$ cat src/rtl/doorlock_lockout.sv
// Keypad door lock: PIN entry/check, guarded PIN change, failure lockout.
// Latency: star at edge N -> compare in cycle N+1 -> open/alarm in cycle N+2.
// No backpressure: keys are one-cycle pulses; keys arriving in non-entry states are dropped.
module doorlock_lockout #(
  parameter int MAX_LEN     = 6,
  parameter int MIN_LEN     = 2,
  parameter int MAX_FAIL    = 3,
  parameter int LOCK_CYCLES = 1000
) (
  input  logic                          clk,
  input  logic                          n_rst,
  input  logic                          star,
  input  logic                          sharp,
  input  logic [9:0]                    number,
  output logic                          open,
  output logic                          alarm,
  output logic                          locked,
  output logic                          mode_active,
  output logic                          mode_set,
  output logic                          set_ok,
  output logic                          set_err,
  output logic [$clog2(MAX_FAIL+1)-1:0] fail_cnt
);

  localparam int CW = $clog2(MAX_LEN + 2);
  localparam int FW = $clog2(MAX_FAIL + 1);
  localparam int LW = (LOCK_CYCLES > 1) ? $clog2(LOCK_CYCLES) : 1;

  typedef enum logic [3:0] {
    IDLE, ENTRY, CHECK, OPEN, ALARM, LOCK,
    V_ENTRY, V_CHECK, NEW_ENTRY, CONFIRM, COMMIT, SET_ERR
  } state_t;

  typedef logic [MAX_LEN-1:0][3:0] pin_buf_t;

  state_t        state_q, state_d;
  pin_buf_t      ent_q, ent_d, new_q, new_d, pin_q, pin_d;
  logic [CW-1:0] cnt_q, cnt_d, new_len_q, new_len_d, pin_len_q, pin_len_d;
  logic [FW-1:0] fail_q, fail_d;
  logic [LW-1:0] lock_q, lock_d;

  logic          dig_vld;
  logic [3:0]    dig_dat;
  logic          key_sharp, key_star, key_dig;
  logic          ovf, pin_ok, len_ok, cfm_ok, store;

  // Compare the first len digits of two buffers
  function automatic logic buf_match(input pin_buf_t a, input pin_buf_t b,
                                     input logic [CW-1:0] len);
    logic m;
    m = 1'b1;
    for (int i = 0; i < MAX_LEN; i++)
      if (i < int'(len) && a[i] != b[i]) m = 1'b0;
    return m;
  endfunction

  // Key decode: exactly one-hot digit only; sharp beats star beats digit
  always_comb begin
    dig_vld = (number != 10'd0) && ((number & (number - 10'd1)) == 10'd0);
    dig_dat = 4'd0;
    for (int k = 0; k < 10; k++)
      if (number[k]) dig_dat = 4'(k);
    key_sharp = sharp;
    key_star  = star && !sharp;
    key_dig   = dig_vld && !star && !sharp;
  end

  assign ovf    = cnt_q > CW'(MAX_LEN);
  assign pin_ok = !ovf && (cnt_q == pin_len_q) && buf_match(ent_q, pin_q, pin_len_q);
  assign len_ok = !ovf && (cnt_q >= CW'(MIN_LEN));
  assign cfm_ok = !ovf && (cnt_q == new_len_q) && buf_match(ent_q, new_q, new_len_q);

  // Next-state, buffer, counter and stored-PIN logic
  always_comb begin
    state_d   = state_q;
    ent_d     = ent_q;
    new_d     = new_q;
    cnt_d     = cnt_q;
    new_len_d = new_len_q;
    pin_d     = pin_q;
    pin_len_d = pin_len_q;
    fail_d    = fail_q;
    lock_d    = lock_q;
    store     = 1'b0;

    unique case (state_q)
      IDLE: begin
        if (key_sharp)    state_d = V_ENTRY;
        else if (key_dig) begin state_d = ENTRY; store = 1'b1; end
      end
      ENTRY: begin
        if (key_sharp)     state_d = IDLE;
        else if (key_star) state_d = CHECK;
        else if (key_dig)  store = 1'b1;
      end
      V_ENTRY: begin
        if (key_sharp)     state_d = IDLE;
        else if (key_star) state_d = V_CHECK;
        else if (key_dig)  store = 1'b1;
      end
      NEW_ENTRY: begin
        if (key_sharp) state_d = IDLE;
        else if (key_star) begin
          if (len_ok) begin
            state_d   = CONFIRM;
            new_len_d = cnt_q;
            cnt_d     = '0;
            ent_d     = '0;
          end else begin
            state_d = SET_ERR;
          end
        end else if (key_dig) store = 1'b1;
      end
      CONFIRM: begin
        if (key_sharp)     state_d = IDLE;
        else if (key_star) state_d = cfm_ok ? COMMIT : SET_ERR;
        else if (key_dig)  store = 1'b1;
      end
      CHECK, V_CHECK: begin
        if (pin_ok) begin
          fail_d = '0;
          if (state_q == CHECK) begin
            state_d = OPEN;
          end else begin
            state_d = NEW_ENTRY;
            cnt_d   = '0;
            ent_d   = '0;
          end
        end else begin
          // Count is bumped on entry so it is visible alongside the alarm pulse
          state_d = ALARM;
          fail_d  = (fail_q == FW'(MAX_FAIL)) ? fail_q : fail_q + FW'(1);
        end
      end
      ALARM: begin
        if (fail_q == FW'(MAX_FAIL)) begin
          state_d = LOCK;
          lock_d  = LW'(LOCK_CYCLES - 1);
        end else begin
          state_d = IDLE;
        end
      end
      LOCK: begin
        if (lock_q == '0) begin
          state_d = IDLE;
          fail_d  = '0;
        end else begin
          lock_d = lock_q - LW'(1);
        end
      end
      COMMIT: begin
        pin_d     = new_q;
        pin_len_d = new_len_q;
        state_d   = IDLE;
      end
      OPEN, SET_ERR: state_d = IDLE;
      default:       state_d = IDLE;
    endcase

    // Digits land in the new-PIN buffer while setting, else the entry buffer
    if (store) begin
      for (int i = 0; i < MAX_LEN; i++) begin
        if (CW'(i) == cnt_q) begin
          if (state_q == NEW_ENTRY) new_d[i] = dig_dat;
          else                      ent_d[i] = dig_dat;
        end
      end
      if (cnt_q <= CW'(MAX_LEN)) cnt_d = cnt_q + CW'(1);
    end

    if (state_d == IDLE) begin
      ent_d     = '0;
      new_d     = '0;
      cnt_d     = '0;
      new_len_d = '0;
    end
  end

  // State registers; reset restores the default all-zero PIN
  always_ff @(posedge clk or negedge n_rst) begin
    if (!n_rst) begin
      state_q   <= IDLE;
      ent_q     <= '0;
      new_q     <= '0;
      cnt_q     <= '0;
      new_len_q <= '0;
      pin_q     <= '0;
      pin_len_q <= CW'(MIN_LEN);
      fail_q    <= '0;
      lock_q    <= '0;
    end else begin
      state_q   <= state_d;
      ent_q     <= ent_d;
      new_q     <= new_d;
      cnt_q     <= cnt_d;
      new_len_q <= new_len_d;
      pin_q     <= pin_d;
      pin_len_q <= pin_len_d;
      fail_q    <= fail_d;
      lock_q    <= lock_d;
    end
  end

  // Moore output decodes of the registered state
  always_comb begin
    open        = (state_q == OPEN);
    alarm       = (state_q == ALARM);
    locked      = (state_q == LOCK);
    set_ok      = (state_q == COMMIT);
    set_err     = (state_q == SET_ERR);
    mode_set    = (state_q == V_ENTRY) || (state_q == V_CHECK) || (state_q == NEW_ENTRY) ||
                  (state_q == CONFIRM) || (state_q == COMMIT)  || (state_q == SET_ERR);
    mode_active = !mode_set && (state_q != LOCK);
    fail_cnt    = fail_q;
  end

endmodule

$ cat config.mk
export PLATFORM = ihp-sg13g2
export DESIGN_NAME = doorlock_lockout
export DESIGN_NICKNAME = d
export VERILOG_FILES = /design/src/rtl/doorlock_lockout.sv
export SDC_FILE = /design/constraint.sdc
export NUM_CORES = 1
export LEC_CHECK = 0
export ABC_AREA = 1
export BUFFER_PORTS_ARGS = -buffer_cell sg13g2_buf_2
export CORE_ASPECT_RATIO = 0.5
export CORE_MARGIN = 20
export CORE_UTILIZATION = 50
export CTS_BUF_LIST = sg13g2_buf_2 sg13g2_buf_4 sg13g2_buf_8
export DETAILED_ROUTE_END_ITERATION = 8
export PLACE_DENSITY = 0.68
export SYNTH_ARGS = -nofsm -noshare
export SYNTH_HDL_FRONTEND = slang
export SYNTH_SLANG_ARGS = --single-unit
$ cat constraint.sdc
create_clock -name clk -period 2.2 [get_ports clk]
set_input_delay 0.11 -clock clk [delete_from_list [all_inputs] [get_ports clk]]
set_output_delay 0.11 -clock clk [all_outputs]
set_load 0.02 [all_outputs]
; ---- Word-level counts from Yosys, hierarchy flattened
; Cells that the tools add are included.
[totals]
reg_bits = 97
out_inout_bits = 9
[classes]
add_sub_neg = 4
order_cmp = 15
eq_ne = 37
n_mux = 93
bitwise_logic = 1
reduce_logical = 60
[op_table]
columns = operator, count
row1 = two-way mux 24 bit, 9
row2 = two-way mux 4 bit, 39
row3 = != test 4 bit, 12
row4 = one-hot mux 24 bit (2 select lines), 1
row5 = two-way mux 3 bit, 14
row6 = one-hot mux 4 bit (8 select lines), 1
row7 = AND reduction 3 bit, 8
row8 = nonzero test 2 bit, 12
row9 = logical AND 1 bit, 22
row10 = logical NOT 10 bit, 2
row11 = two-way mux 10 bit, 2
row12 = one-hot mux 10 bit (2 select lines), 1
row13 = subtractor 10 x 1 -> 10 bit (second input constant), 2
row14 = two-way mux 1 bit, 18
row15 = == test 4 x 3 -> 1 bit (second input constant), 4
row16 = == test 4 bit (second input constant), 4
row17 = < comparator 1 x 3 -> 1 bit (first input constant), 4
row18 = < comparator 2 x 3 -> 1 bit (first input constant), 4
row19 = < comparator 3 bit (first input constant), 4
row20 = bitwise AND 10 bit, 1
row21 = two-way mux 2 bit, 5
row22 = nonzero test 10 bit, 1
row23 = == test 4 x 2 -> 1 bit (second input constant), 2
row24 = logical NOT 4 bit, 2
row25 = other kinds (24), 36

; ---- Depth between registers and ports, before layout
; Gate-level depths: netlist (run 1).
[logic_depth]
ltp_word = 16
depth_mapped = 17

; ---- Least setup slack after synthesis (run 1)
; Ideal clock, no wire load.
[synth_path]
kind = register -> register
startpoint = register lock_q[0]
endpoint = register ent_q[12] (netlist name)
setup_time_ps = 119
arrival_ps = 1378
t_required_ps = 2081
setup_slack_ps = 703
stages_incl_launch_ff = 14
n_path_buf = 3
cell_sequence = dfrbpq_1 > nor2_2 > nand4_1 > buf_2 > nor3_2 > nand4_1 > a21oi_2 > nand3_1 > nor2_1 > nand2_2 > inv_1 > buf_4 > buf_8 > nor2_1
[synth_rtl]
columns = item, line_no
row1 = from (decl), 40  ; logic [LW-1:0] lock_q, lock_d;
row2 = from (signal assigned), 200  ; lock_q <= lock_d;
row3 = to (signal assigned), 193  ; ent_q <= ent_d;
row4 = to (decl), 37  ; pin_buf_t ent_q, ent_d, new_q, new_d, pin_q, pin_d;

==> summary.txt, run 1 <==
Worst setup path
  – CP Buf/Inv Count: 2
  – Critical-path cell list: xnor2_1 -> nand2_1 -> nor2_1 -> nor2b_1 -> nand2_1 -> nand2b_1 -> nand2_1 -> nand2_1 -> nand3_1 -> nor2_1 -> nand2_2 -> inv_1 -> buf_1 -> nor2_1
  – Setup CP Type: reg2reg
  – Worst R2R Start: ent_q[1]
  – CP endpoint kind: register
  – CP Launch Point: ent_q[1]
  – Crit-path leading delay family: simple AND/OR/NAND/NOR gates
  – Crit path max-delay cell type: dfrbpq_1
  – Crit path required time: 2310 ps
  – Critical path startpoint category: register
  – Crit path top cell by count: nand2_1
  – Critical Path AT: about 2100 ps
  – CP max FO: 8
  – Crit-path max cell delay: between 200 and 250 ps

Placed design
  – Place WS: 245 ps
  – Dpl cell area: roughly 11000 µm²
  – IO buf count: 22
  – Placed wire-length estimate: 15000 µm
  – GPL Wtd Cong: 0.467

Clock network
  – CTS tree: built
  – CTS Buffer Depth: 2
  – CTS Buf Count: 17
  – Clock transition at the registers of the reported paths: 40 ps
  – Root buf cell: buf_8
  – Setup bufs post-CTS: 0
  – Post-CTS Resized: 0
  – Sink Count: between 90 and 100
  – Clock Latency Late Sink: roughly 230 ps
  – Htree depth: 4
  – Hold-fix buffers at CTS: 0

Synthesis
  – Yosys top cell area share: 46.1%
  – Post-synthesis sequential area ratio: around 46%
  – Top post-synthesis cells by area: dfrbpq_1 (46%), nand2_1 (6.9%), nor2_1 (6.9%)
  – Area leader, netlist: dfrbpq_1
  – Synth Net Count: 726
  – Unique masters post-synth: 28
  – Mapped Cells: 712
  – Yosys reg bits: a little under 100
  – Syn avg cell area: ~14 µm²
  – Main synth FF type: dfrbpq_1
  – Top cells by count, synth: nand2_1 (98), nor2_1 (98), dfrbpq_1 (97), inv_1 (90), nand3_1 (58)
  – Synthesized cell area: slightly above 10000 µm²
  – YS warnings: 1

Cells and area
  – Layout cell share with drive strength beyond 1: ~7%
  – Synthesis-to-layout area growth: 8.35%
  – Sequential cell area: roughly 4800 µm²
  – Fillers: between 1000 and 1500
  – Finished Cell Area: between 10000 and 15000 µm²
  – Final nets: 796
  – Multi-input gate area: approximately 4800 µm²
  – # diodes: 0

Timing
  – Final Cycle Share: between 90% and 100%
  – Worst setup margin: 201 ps
  – F_max: 0.500 GHz
  – Slew HR: approximately four fifths
  – Max-fanout violation count: 1
  – # setup viols final: 0
  – Worst Tran Pin Value: around 470 ps
  – Fin. max-slew vios: 0
  – Hold Slack: approximately 98 ps
  – Crit path time final: around 2000 ps
  – RSZ-0062 raised after global routing: no
  – Setup Total Neg Slack: 0 ps
  – Final hold viol count: 0
  – Layout Skew: 5.55 ps

Route
  – Final ANT Viol Nets: 0
  – Via-to-Cell Ratio: 6.16
  – Final WL: 19400 µm
  – Routed via count: between 4000 and 5000
  – DRC Markers: 0
  – Metal3 wire length: between 9000 and 10000 µm
  – Metal2 wire length: 9170 µm
  – Metal4 Wirelength: roughly 600 µm
  – DR top layer: Metal4
  – Routed len/inst: 24.4 µm
  – DRT iter0 DRCs: about 230
  – Initial DRT Pass Iterations: 4

Status
  – Status: finished, violations left
  – Failing checks: fanout limit

Power and ir drop
  – Pwr/cell area: approximately 380 nW/µm²
  – Leakage: between 0.5 and 0.6 µW
  – Peak supply drop: 7890 µV

Floorplan
  – Die Area: roughly 34000 µm²
  – DIE HEIGHT: roughly 140 µm
  – # rows: 26
  – TAP cells: 0
  – Die Wd: 243 µm
  – I/O pin cnt: 23
  – Core area: approximately 20000 µm²
  – Starting density of the core: about half

Global route
  – Initial antenna violation count: 0
  – Vias in the first global route: ~5000
  – First-pass GRT wire length: about 31000 µm
  – GRT Util Overall: under 10%
  – Gr ovfl total: 0
  – Largest net degree at the start of global routing: 17

Min path
  – Worst hold path class: in2async

Flow run
  – Max Cap Viol: 0
[sequential cells by signal, summed over array words and instances (netlist names)]
name,count
pin_len_q,3
new_q,24
state_q,4
ent_q,24
pin_q,24
cnt_q,3
new_len_q,3
lock_q,10
fail_cnt,2
[per-stage QoR]
| stage | util [%] | cells | total power (µW) |
|---|---|---|---|
| floorplan | - | 712 | 2970 |
| finish | 56.1 | 795 | 4200 |
| CTS | 56.1 | 795 | 4210 |
| global route | 56.1 | 795 | 4350 |
| global placement | 53.6 | 763 | 3150 |
| detailed placement | 53.6 | 763 | 3160 |
[metal layers]
| layer | track usage [%] | vias to the layer above |
|---|---|---|
| Metal1 | - | 2563 |
| Metal2 | 17.2 | 2238 |
| Metal3 | 14.0 | 98 |
| Metal4 | 0 | 0 |
| Metal5 | 0 | - |
[layout make-up]
class                           count  share of cell area [%]
Sequential cell                    97                    42.6
Multi-Input combinational cell    501                    43.3
Timing Repair Buffer               74                    5.30
Clock inverter                     15                   0.732
Inverter                           91                    4.45
Clock buffer                       17                    3.59
[cells in the final DEF (no fill, tap or decap), types with 11 or more instances in the layout]
cell,count
inv_1,105
nor2_1,98
nand2_1,98
dfrbpq_1,97
nand3_1,58
buf_1,50
o21ai_1,46
xor2_1,42
a22oi_1,32
nor3_1,24
mux2_1,24
buf_2,22
a21oi_1,19
buf_8,17
nor2b_1,11
[logic make-up after synthesis]
kind of cell	Yosys count	share of synthesized area (%)
AND/OR/NAND/NOR	321	25.4
AO/OA/AOI/OAI	106	10.3
XOR/XNOR	50	7.05
buffers and inverters	114	6.91
flip-flops	97	46.1
multiplexers	24	4.23
[path summary, 6_finish.rpt]
check | endpoint | slack (ps) | cells past startpoint
min in group clk | state_q[2] | 250 | 5
min reg2reg | lock_q[3] | 300 | 2
max in group asynchronous | new_q[23] | 1300 | 4
min | state_q[2] | 100 | 1
max | ent_q[11] | 200 | 14
max reg2reg | ent_q[11] | 200 | 14
[where the power goes]
part	switching [µW]	internal, µW	total, µW
clock network	473	584	1060
registers	43.3	2470	2520
logic	452	174	626
total	968	3230	4200
No activity file was read; power rests on OpenSTA's default activity.
==> inputs of run 2 (changes only) <==
- CORE_UTILIZATION: 50 -> 60
- PLACE_DENSITY: 0.68 -> 0.8
==> run 2 against run 1 <==
Compared with the run above:
- the run still ends with fanout limit unresolved
- critical path depth grew 2
- sequential power barely moved
- power shrank 0.21%
- routed wire length grew 1.5%
- count of clock-buffer cells in the layout unchanged
- sequential cell count unchanged
- via count is 2.4% higher
- first-iteration DRC count increased by 50%
- combinational power up 2%
- global-route usage grew 1.2 points
- setup slack gained 34 ps
- maximum frequency rose by 1.7%
- highest routed layer is now Metal5
==> summary.txt, run 2 (synthesis results as in run 1) <==
Timing
  – Max-fanout violation count: 1
  – Setup Total Neg Slack: 0 ps
  – # setup viols final: 0
  – Slew HR: between 80% and 90%
  – Worst Tran Pin Value: approximately 340 ps
  – Layout Skew: between 5 and 6 ps
  – RSZ-0062 raised after global routing: no
  – F_max: 0.509 GHz
  – Fin. max-slew vios: 0
  – Final hold viol count: 0
  – Final Cycle Share: 89.3%
  – Crit path time final: ~2000 ps

Clock network
  – Clock Latency Late Sink: around 230 ps
  – Sink Count: just under 100
  – Clock transition at the registers of the reported paths: about 30 ps
  – CTS Buffer Depth: 2
  – Setup bufs post-CTS: 0
  – Htree depth: 4
  – Post-CTS Resized: 0
  – Hold-fix buffers at CTS: 0
  – Root buf cell: buf_8
  – CTS tree: built
  – CTS Buf Count: 17

Floorplan
  – Starting density of the core: roughly 64%
  – I/O pin cnt: 23
  – # rows: 23
  – DIE HEIGHT: approximately 130 µm
  – Core area: ~16000 µm²
  – Die Area: 29900 µm²
  – Die Wd: about 230 µm
  – TAP cells: 0

Power and ir drop
  – Pwr/cell area: 375 nW/µm²
  – Total power: between 4000 and 5000 µW
  – Peak supply drop: ~9500 µV
  – Leakage: ~0.36 µW

Cells and area
  – Layout cell share with drive strength beyond 1: 7.29%
  – Most common cell after layout, fill and taps aside: inv_1
  – Top Registers: ent_q x24, new_q x24, pin_q x24
  – Final nets: about 800
  – Synthesis-to-layout area growth: 8.46%
  – Non-Filler Instances: a little under 800
  – # diodes: 0
  – Most frequent cells in the layout: inv_1 (105), nor2_1 (98), nand2_1 (98)

Global route
  – Gr ovfl total: 0
  – Largest net degree at the start of global routing: 17
  – Initial antenna violation count: 0
  – Vias in the first global route: about 4900
  – First-pass GRT wire length: approximately 31000 µm
  – GRT Util Overall: approximately 8.9%

Worst setup path
  – CP endpoint kind: register
  – Critical path startpoint category: register
  – Crit-path max cell delay: 280 ps
  – Critical Path AT: between 2000 and 2500 ps
  – Critical-path cell list: nand2_1 -> inv_1 -> nor2b_1 -> nand3_1 -> nor2b_1 -> a21oi_1 -> nor2_1 -> nand2_1 -> nand3_1 -> nor2_1 -> nand2_2 -> buf_4 -> buf_2 -> buf_1 -> nand3_1 -> nand2_1
  – Crit-path leading delay family: simple AND/OR/NAND/NOR gates
  – Crit path required time: about 2300 ps
  – Crit path max-delay cell type: dfrbpq_1
  – CP max FO: 8
  – Setup CP Type: reg2reg
  – CP Buf/Inv Count: 4

Route
  – Final ANT Viol Nets: 0
  – Metal4 Wirelength: approximately 800 µm
  – DRC Markers: 0
  – Routed via count: roughly 5000
  – Final WL: a little under 20000 µm
  – DRT iter0 DRCs: 337
  – Metal2 wire length: between 9000 and 10000 µm
  – Metal3 wire length: slightly below 10000 µm
  – Via-to-Cell Ratio: roughly 6.3
  – Routed len/inst: around 25 µm
  – Initial DRT Pass Iterations: 4

Placed design
  – IO buf count: 22
  – Placed wire-length estimate: around 15000 µm
  – GPL Wtd Cong: approximately 0.48
  – Post-Place Cells: around 760

Status
  – Status: finished, violations left
  – Failing checks: fanout limit

Flow run
  – Max Cap Viol: 0

Min path
  – Worst hold path class: in2async
-- run 2: cell type report --
class	count	area, µm²
Multi-Input combinational cell	501	4840
Sequential cell	97	4750
Timing Repair Buffer	75	602
Clock buffer	17	401
Clock inverter	15	81.6
Inverter	91	497
Fill cell	763	4900
-- run 2: through the flow --
stage / util [%] / hold WS [ps] / setup WS, ps / instance area (µm²)
floorplan: - / 207 / 703 / 10300
CTS: 69.5 / 126 / 262 / 11200
finish: 69.5 / 132 / 235 / 11200
global route: 69.5 / 124 / 32.1 / 11200
detailed placement: 66.5 / 288 / 277 / 10700
global placement: 66.5 / 285 / 340 / 10700
-- run 2: worst reg2reg max path: cells and delay by family, from the launching register on --
kind | cells | stage delay [ps]
AO/OA/AOI/OAI | 1 | 120
buffers and inverters | 4 | 430
flip-flops | 1 | 280
AND/OR/NAND/NOR | 11 | 1010
-- run 2: power by group --
part / switching, µW / total [µW] / internal [µW]
Sequential: 40.5 / 2510 / 2470
Combinational: 458 / 636 / 178
Clock: 457 / 1040 / 584
Total: 956 / 4190 / 3230
-- run 2: path summary, 6_finish.rpt --
path	startpoint	endpoint	slack, ps	depth (start not counted)
worst min-delay path	n_rst	new_q[6]	130	1
max in group asynchronous	n_rst	pin_q[2]	1430	4
worst max register to register	cnt_q[2]	new_q[12]	240	16
worst min register to register	lock_q[4]	lock_q[4]	300	2
min in group clk	sharp	state_q[2]	250	5
worst max-delay path	cnt_q[2]	new_q[12]	240	16
-- run 2: routing by layer --
| metal | GRT usage [%] | share of wire, % | vias to the layer above |
|---|---|---|---|
| Metal5 | 0 | 0.28 | - |
| Metal2 | 19.8 | 46 | 2261 |
| Metal1 | - | - | 2569 |
| Metal4 | 0.0448 | 4.1 | 8 |
| Metal3 | 16.1 | 50 | 177 |
==> inputs of run 3 (changes only) <==
- CTS_BUF_LIST: sg13g2_buf_2 sg13g2_buf_4 sg13g2_buf_8 -> sg13g2_buf_4
==> run 3 against run 2 <==
Compared with the run above:
- the flow still finishes with violations (fanout limit)
- die area unchanged
- hold slack got worse by 71 ps
- setup slack got worse by 2.6 ps
- power decreased by 8.1%
- utilization decreased by 0.87 points
- combinational power increased by 1%
- largest cell class unchanged
- highest routed layer unchanged
==> summary.txt, run 3 (synthesis results as in run 1) <==
Timing
  – Slew HR: around 86%
  – RSZ-0062 raised after global routing: no
  – F_max: between 0.5 and 0.6 GHz
  – Worst Tran Pin Value: about 360 ps
  – Layout Skew: roughly 7.2 ps
  – Fin. max-slew vios: 0
  – # setup viols final: 0
  – Final Cycle Share: around nine tenths
  – Max-fanout violation count: 1
  – Final hold viol count: 0
  – Crit path time final: 1970 ps
  – Setup Total Neg Slack: 0 ps
  – Hold Slack: between 60 and 70 ps

Clock network
  – Root buf cell: buf_4
  – Clock Latency Late Sink: approximately 300 ps
  – CTS tree: built
  – Sink Count: just under 100
  – CTS Buf Count: 17
  – Clock transition at the registers of the reported paths: 50 ps
  – Htree depth: 4
  – Post-CTS Resized: 0
  – CTS Buffer Depth: 2

Cells and area
  – Finished Cell Area: about 11000 µm²
  – Final nets: approximately 800
  – Top Registers: ent_q x24, new_q x24, pin_q x24
  – Non-Filler Instances: ~800
  – Layout cell share with drive strength beyond 1: ~7.3%
  – Most frequent cells in the layout: inv_1 (105), nor2_1 (98), nand2_1 (98)
  – Synthesis-to-layout area growth: 7.10%
  – Most common cell after layout, fill and taps aside: inv_1
  – # diodes: 0

Min path
  – Worst hold path class: in2async

Worst setup path
  – Crit path required time: approximately 2400 ps
  – Crit-path leading delay family: simple AND/OR/NAND/NOR gates
  – Crit path max-delay cell type: dfrbpq_1
  – Crit path top cell by count: nand2_1
  – CP Buf/Inv Count: 4
  – CP max FO: 8
  – Crit-path max cell delay: around 290 ps
  – Setup CP Type: reg2reg
  – Flop-to-flop setup slack: 230 ps
  – Critical-path cell list: nand2_1 -> inv_1 -> nor2b_1 -> nand3_1 -> nor2b_1 -> nand2_1 -> nand2b_1 -> nand2_1 -> nand2_1 -> nand3_1 -> nor2_1 -> nand2_2 -> buf_4 -> buf_2 -> buf_1 -> nand3_1 -> nand2_1
  – CP endpoint kind: register
  – Critical Path AT: ~2200 ps
  – Critical path startpoint category: register

Global route
  – First-pass GRT wire length: about 30000 µm
  – Largest net degree at the start of global routing: 17
  – Gr ovfl total: 0
  – GRT Util Overall: under 10%
  – Vias in the first global route: ~5000
  – Initial antenna violation count: 0

Power and ir drop
  – Peak supply drop: 7960 µV
  – Leakage: around 0.37 µW
  – Pwr/cell area: roughly 350 nW/µm²

Status
  – Failing checks: fanout limit
  – Status: finished, violations left

Floorplan
  – DIE HEIGHT: between 100 and 150 µm
  – Starting density of the core: ~64%
  – Core area: around 16000 µm²
  – # rows: 23
  – Die Area: 29900 µm²
  – Die Wd: 225 µm
  – I/O pin cnt: 23
  – TAP cells: 0

Placed design
  – Post-Place Cells: around 760
  – Placed wire-length estimate: roughly 15000 µm
  – IO buf count: 22
  – GPL Wtd Cong: roughly 0.48
  – Dpl cell area: 10700 µm²

Route
  – DRT iter0 DRCs: 386
  – Via-to-Cell Ratio: about 6.3
  – Routed len/inst: between 20 and 25 µm
  – Initial DRT Pass Iterations: 5
  – Final WL: roughly 20000 µm
  – DRC Markers: 0
  – Routed via count: between 4000 and 5000
  – Final ANT Viol Nets: 0

Flow run
  – Max Cap Viol: 0
[run 3: cell count changes in the layout (fill, tap and decap cells not counted)]
cell	previous run	this run
buf_1	49	51
buf_4	2	19
buf_8	17	0
[run 3: report_power, final]
part	switching (µW)	internal (µW)	total, µW
Clock	401	303	704
Combinational	462	181	643
Sequential	40.3	2460	2500
Total	903	2950	3850
[run 3: metrics by stage]
stage	worst slack, ps	util, %	total power (µW)
final	233	68.7	3850
after global routing	35.5	68.7	4000
after CTS	257	68.6	3850
after detailed placement	277	66.5	3160
after global placement	340	66.5	3150
after floorplan	703	-	2970
[run 3: cell type report]
type	count	area, µm²
clock buffers	17	247
clock inverters	15	81.6
fillers	766	5030
inverters	91	497
multi-input cells	501	4840
flip-flops and latches	97	4750
repair buffers	77	617
[run 3: path summary, 6_finish.rpt]
check                           from    endpoint  cells past startpoint
setup / recovery            cnt_q[2]   new_q[12]                     17
hold / removal                 n_rst    new_q[6]                      1
setup reg to reg            cnt_q[2]   new_q[12]                     17
hold reg to reg            lock_q[4]   lock_q[4]                      2
max in group asynchronous      n_rst   pin_q[19]                      4
min in group clk               sharp  state_q[2]                      5
[run 3: timing repair]
| action | 4_1_cts | 5_1_grt |
|---|---|---|
| setup buffers | 0 | 2 |
| hold endpoints to repair | 0 | 0 |
| setup endpoints to repair | 0 | 2 |
| hold buffers | 0 | 0 |
[run 3: routing by layer]
layer | GRT usage (%) | up-vias | wire (µm)
Metal5 | 0 | - | 17
Metal4 | 0.0298 | 6 | 714
Metal3 | 16.0 | 160 | 9750
Metal2 | 19.2 | 2258 | 9020
Metal1 | - | 2567 | -
